File: src/rtl/seq_loader.sv
// Purpose: encode an ASCII nucleotide stream (G/C/A/T, either case) into 3-bit symbols and write them to sequence RAM.
// Latency: a symbol accepted on an edge is presented on we/addr_din/din right after that edge; len/done/err update on the same edge.
// Backpressure: in_ready is high only while loading; once done, err or reset is reached, no further characters are taken.
//
// Ports:
//   clk, rst             single rising-edge clock; synchronous active-low reset
//   start                pulse to begin a new load (ignored while loading)
//   in_valid/in_char/in_last/in_ready   character stream with valid-ready handshake
//   we/addr_din/din      sequence-RAM write port (registered)
//   len                  number of symbols written so far
//   done/err             sticky status levels, cleared by start or reset
module seq_loader #(
    parameter int N   = 128,
    parameter int Bit = $clog2(N)
) (
    input  logic           clk,
    input  logic           rst,
    input  logic           start,
    input  logic           in_valid,
    input  logic [7:0]     in_char,
    input  logic           in_last,
    output logic           in_ready,
    output logic           we,
    output logic [Bit-1:0] addr_din,
    output logic [2:0]     din,
    output logic [Bit:0]   len,
    output logic           done,
    output logic           err
);

    typedef enum logic [1:0] {
        IDLE = 2'd0,
        LOAD = 2'd1,
        DONE = 2'd2,
        ERR  = 2'd3
    } state_t;

    localparam logic [Bit:0] LEN_MAX = (Bit+1)'(N);

    state_t         state, state_nxt;
    logic           we_nxt;
    logic [Bit-1:0] addr_nxt;
    logic [2:0]     din_nxt;
    logic [Bit:0]   len_nxt;
    logic           done_nxt;
    logic           err_nxt;

    logic           sym_ok;
    logic [2:0]     sym_code;
    logic           accept;

    always_comb begin
        sym_ok   = 1'b1;
        sym_code = 3'b000;
        case (in_char)
            "G", "g": sym_code = 3'b001;
            "C", "c": sym_code = 3'b110;
            "A", "a": sym_code = 3'b100;
            "T", "t": sym_code = 3'b011;
            default:  sym_ok   = 1'b0;
        endcase
    end

    assign in_ready = (state == LOAD);
    assign accept   = in_valid & in_ready;

    always_comb begin
        state_nxt = state;
        we_nxt    = 1'b0;
        addr_nxt  = addr_din;
        din_nxt   = din;
        len_nxt   = len;
        done_nxt  = done;
        err_nxt   = err;
        case (state)
            IDLE, DONE, ERR: begin
                if (start) begin
                    state_nxt = LOAD;
                    len_nxt   = '0;
                    done_nxt  = 1'b0;
                    err_nxt   = 1'b0;
                end
            end
            LOAD: begin
                if (accept) begin
                    if (sym_ok) begin
                        // len doubles as the write pointer: it always equals the next free address
                        we_nxt   = 1'b1;
                        addr_nxt = len[Bit-1:0];
                        din_nxt  = sym_code;
                        len_nxt  = len + 1'b1;
                        if (in_last) begin
                            state_nxt = DONE;
                            done_nxt  = 1'b1;
                        end else if (len_nxt == LEN_MAX) begin
                            // RAM full but the stream continues: overflow
                            state_nxt = ERR;
                            err_nxt   = 1'b1;
                        end
                    end else begin
                        state_nxt = ERR;
                        err_nxt   = 1'b1;
                    end
                end
            end
            default: state_nxt = IDLE;
        endcase
    end

    always_ff @(posedge clk) begin
        if (!rst) begin
            state    <= IDLE;
            we       <= 1'b0;
            addr_din <= '0;
            din      <= '0;
            len      <= '0;
            done     <= 1'b0;
            err      <= 1'b0;
        end else begin
            state    <= state_nxt;
            we       <= we_nxt;
            addr_din <= addr_nxt;
            din      <= din_nxt;
            len      <= len_nxt;
            done     <= done_nxt;
            err      <= err_nxt;
        end
    end

endmodule

File: config.mk
export PLATFORM = ihp-sg13g2
export DESIGN_NAME = seq_loader
export DESIGN_NICKNAME = d
export VERILOG_FILES = /design/src/rtl/seq_loader.sv
export SDC_FILE = /design/constraint.sdc
export NUM_CORES = 1
export LEC_CHECK = 0
export BUFFER_PORTS_ARGS = -buffer_cell sg13g2_buf_1
export CAP_MARGIN = 10
export CORE_MARGIN = 20
export CORE_UTILIZATION = 53
export DETAILED_ROUTE_END_ITERATION = 7
export HOLD_SLACK_MARGIN = 0.08
export PLACE_DENSITY = 0.8
export RECOVER_POWER = 50
export SLEW_MARGIN = 40
export SYNTH_ARGS = -nofsm -noshare
export SYNTH_HDL_FRONTEND = slang
export SYNTH_SLANG_ARGS = --single-unit
File: constraint.sdc
create_clock -name clk -period 1.16 [get_ports clk]
set_input_delay 0.232 -clock clk [delete_from_list [all_inputs] [get_ports clk]]
set_output_delay 0.232 -clock clk [all_outputs]
set_load 0.01 [all_outputs]
; ---- Word-level counts from Yosys, hierarchy flattened
; Index checks and enable logic that the tools add are counted.
[word_totals]
register_bits = 23
in_bits = 13
out_inout_bits = 22
word_cells = 64
[classes]
addsub = 1
n_eq_ne = 19
n_mux = 23
n_bitwise = 1
reduce_logical = 13
[ops]
columns = cell, n
row1 = $eq A8 B7 Y1 const B, 8
row2 = $mux W8, 3
row3 = $pmux W8 S2, 1
row4 = $pmux W3 S4, 1
row5 = $reduce_and A3 Y1, 4
row6 = $mux W1, 10
row7 = $mux W2, 5
row8 = $add A8 B1 Y8 const B, 1
row9 = $eq A8 B8 Y1 const B, 1
row10 = $reduce_and A4 Y1, 2
row11 = $reduce_or A2 Y1, 4
row12 = $reduce_or A8 Y1, 1
row13 = $eq A2 B2 Y1 const B, 2
row14 = $ne A2 B1 Y1 const B, 2
row15 = $ne A2 B2 Y1 const B, 2
row16 = $ne A4 B3 Y1 const B, 1
row17 = $pmux W1 S2, 2
row18 = $pmux W2 S2, 1
row19 = $ne A3 B2 Y1 const B, 1
row20 = $ne A3 B3 Y1 const B, 1
row21 = $reduce_or A3 Y1, 1
row22 = $eq A2 B1 Y1 const B, 1
row23 = $logic_not A2 Y1, 1
row24 = $and A1 B1 Y1, 1

; ---- Depth between registers and ports, before layout
[logic_depth]
word_depth = 7
depth_mapped = 7
depth_no_buf = 5

; ---- Least setup slack after synthesis
; OpenSTA, ideal clock, no wires.
[synth_timing]
kind = register -> register
start = register len[0]
end = register len[7]
setup_ns = 0.118
t_arrival_ns = 0.881
required_ns = 1.042
slack_ns = 0.162
stages_incl_launch_ff = 5
path_buffers = 0
cell_sequence = dfrbpq_1 > nand4_1 > nor3_1 > nand3_1 > mux2_1
[synth_via]
elab_chain_cells = 4
[synth_rtl]
columns = item, line_no
row1 = start: declaration, 26  ; output logic [Bit:0] len,
row2 = start signal: assignment, 124  ; len <= len_nxt;
row3 = $add A8 B1 Y8, 91  ; len_nxt = len + 1'b1;
row4 = $mux W8, 86  ; if (sym_ok) begin
row5 = $mux W8, 85  ; if (accept) begin
row6 = $pmux W8 S2, 75  ; case (state)
; No other way between the ends. The select of a mux whose other input is x is not followed.
; A chain may end at the register's enable or synchronous reset.

; ---- Final worst setup path
[layout_timing]
start = register state[1]
end = register addr_din[3]
[layout_via]
elab_chain_cells = 3
[layout_rtl]
columns = item, line_no
row1 = start: declaration, 40  ; state_t state, state_nxt;
row2 = start signal: assignment, 120  ; state <= state_nxt;
row3 = $eq A2 B1 Y1 *, "64, 75"
row4 = $and A1 B1 Y1, 65  ; assign accept = in_valid & in_ready;
row5 = $reduce_and A3 Y1 (no source line) *, --
row6 = end signal: assignment, 122  ; addr_din <= addr_nxt;
row7 = end: declaration, 24  ; output logic [Bit-1:0] addr_din,
; Mark *: on every way between the ends. The rest lies on a longest branch, timed or not.

==> impl_results.md <==
* Outcome: complete, no violations
* Metal2 usage at 15.6%
* Initial antenna violation count at 0
* Yosys cell types at 26
* GRT Total Usage at 5.99%
* CTS sink cnt at 23
* GRT Residual Overflow at 0
* GRT Metal4 Usage at 0%
* Area Overhead vs Synth at 24.0%
* H-Tree Depth at 2
* Synthesized area per cell at 16.5 um^2
* DRC at 0
* Max-fanout violation count at 0
* Mapped Area at 2320 um^2
* Die Width at 106 um
* F_max at 0.911 GHz
* Design Power at 0.00144 W
* WL/cell at 21.1 um
* Fin. max-slew vios at 0
* DP Area at 2820 um^2
* Synth top area cells: dfrbpq_1, mux2_1, a21oi_1
* Hold path start: in_last
* CTS tree: built
* #FFs+latches synth at 23
* CP Capture Type: flip-flop
* CTS clk-pin slew, worst paths at 0.07 ns
* Metal3 usage at 9.18%
* Number of synthesis warnings at 1
* Critical Path AT at 1.18 ns
* Final setup margin at 0.0626 ns
* Initial Utilization at 58.4%
* Via-per-instance ratio at 5.46
* Tapcells at 0
* Antenna Cells at 0
* Max-cap violation count at 0
* VDD IR max at 4.06 mV
* Layout Skew at 0.00976 ns
* Worst r2r dst: addr_din[3]
* Area leader, netlist: dfrbpq_1
* Crit start category: flip-flop
* Via count at 1169
* GRT Max-Usage Layer: Metal2
* Largest net degree at the start of global routing at 9
* Register area share after synthesis at 48.5%
* TritonCTS buffer count at 5
* Leakage at 79.8 nW
* Slew @ Worst Pin at 0.159 ns
* Minimum clock period at 1.10 ns
* Drt initial violations at 66
* Die Ht at 106 um
* Clk buf depth at 2
* Post-DRT Antenna Nets at 0
* Worst-Skew Late Latency at 0.19 ns
* Placement Setup Slack at -0.0452 ns
* Worst Setup Path Type: flip-flop to flip-flop
* Hold WC Path Type: primary input to flip-flop
* Reg2reg start: state[1]
* Worst reg2reg path depth at 7
* Critical Path RT at 1.24 ns
* Nets at 228
* Hold Buf Count CTS at 0
* # IOs at 35
* Dpl hpwl at 3.66 mm
* First-pass GRT wire length at 7.47 mm
* CTS root buf: buf_2
* Design area at 2880 um^2
* I/O Buffers at 33
* Synth top area share at 48.5%
* Cell count after synthesis at 141
* Tcrit/Tclk final at 94.6%
* Routability cong. at 0.523
* First-pass detailed-route iteration total at 4
* Final hold vios at 0
* Hold Crit Endpoint: done
* Final wirelength at 4.52 mm
* FF-to-FF setup slack at 0.06 ns
* Rows at 16
* PwrDens at 500 nW/um^2
* Max_slew headroom at 93.6%
* Crit-path max FO at 8
* Endpoints failing setup at 0
* Number of global-route vias before repair at 1232
* Placeable Area at 3980 um^2
* Proportion of layout cells with a drive suffix above 1 at 7.01%
* Hold Crit Depth at 3
* Die area at 11300 um^2
## power by group
part           total (W)  switching [W]  internal [W]
clock           0.000250       0.000161     0.0000890
sequential       0.00108     0.00000324       0.00107
combinational   0.000115      0.0000688     0.0000465
total            0.00144       0.000233       0.00121
## critical path: stages (launching register included)
cell	delay, ns
dfrbpq_1	0.19
nand2b_2	0.13
inv_4	0.04
nand4_1	0.11
buf_4	0.12
buf_2	0.12
o21ai_1	0.16
a21oi_2	0.10
## how the worst max path moves through the flow
stage,startpoint,to,slack [ns]
2_1_floorplan,len[0],len[7],0.16
3_3_place_gp,in_char[0],len[7],0.05
3_5_place_dp,in_char[0],addr_din[3],-0.05
4_1_cts,state[1],din[2],0.06
5_1_grt,state[1],addr_din[3],-0.03
6_report,state[1],addr_din[3],0.06
## state kept, by name (all words and copies together) (netlist names)
signal    count
addr_din      7
din           3
done          1
err           1
len           8
state         2
we            1
## layout by cell type (no fill, tap or decap), drive strengths merged
master / count
nand3: 13
nor2: 13
nor3: 9
nand2: 4
a21oi: 14
tiehi: 23
xor2: 1
nor4: 3
a22oi: 1
and4: 1
buf: 58
mux2: 10
nand2b: 4
dfrbpq: 23
nor2b: 2
and2: 10
inv: 6
o21ai: 12
a21o: 2
nand4: 5
## cells by family (layout without fill, tap and decap cells)
family | Yosys count | in the layout | synth area share, %
AO/OA/AOI/OAI | 29 | 29 | 11.7
XOR/XNOR | 1 | 1 | 0.625
buffers and inverters | 13 | 64 | 5.85
flip-flops | 23 | 23 | 48.5
multiplexers | 10 | 10 | 7.81
other | 1 | 23 | 0.312
AND/OR/NAND/NOR | 64 | 64 | 25.2
## routing by layer
layer   share of wire [%]  routed length [um]
Metal3                 41                1870
Metal4                1.7                  78
Metal2                 57                2570
Metal5                  0                   0
## cell usage after synthesis
| cell | count |
|---|---|
| buf_1 | 2 |
| a21oi_1 | 14 |
| o21ai_1 | 12 |
| a22oi_1 | 1 |
| xor2_1 | 1 |
| dfrbpq_1 | 23 |
| and4_1 | 1 |
| inv_1 | 4 |
| nand2b_1 | 3 |
| a21o_1 | 2 |
| nand2_1 | 4 |
| and2_1 | 10 |
| nor4_2 | 1 |
| buf_4 | 1 |
| inv_4 | 1 |
| nor2b_1 | 2 |
| nor2_1 | 13 |
| buf_2 | 3 |
| nand4_1 | 5 |
| buf_8 | 2 |
| nor4_1 | 2 |
| mux2_1 | 10 |
| nand2b_2 | 1 |
| nor3_1 | 9 |
| nand3_1 | 13 |
| tiehi | 1 |
## layout make-up
class	instances	area, um^2
Clock buffer	5	45.4
Clock inverter	1	5.44
Fill cell	196	1100
Inverter	5	32.7
Multi-Input combinational cell	104	1060
Sequential cell	23	1130
Tie cell	23	167
Timing Repair Buffer	53	445
## per-stage QoR
stage          hold WS [ns]  util, %  instances  TNS, ns
6_report              0.269     72.4        214        0
5_1_grt               0.286     72.4        214  -0.0309
4_1_cts               0.260     72.1        213        0
3_5_place_dp          0.286     70.8        207   -0.128
3_3_place_gp          0.273     70.8        207        0
2_1_floorplan         0.287        -        163        0
## repair_timing
action,CTS,global route
setup endpoints to repair,0,7
setup buffers,0,1
gates resized for setup,0,1
No activity file was read; power rests on OpenSTA's default activity.
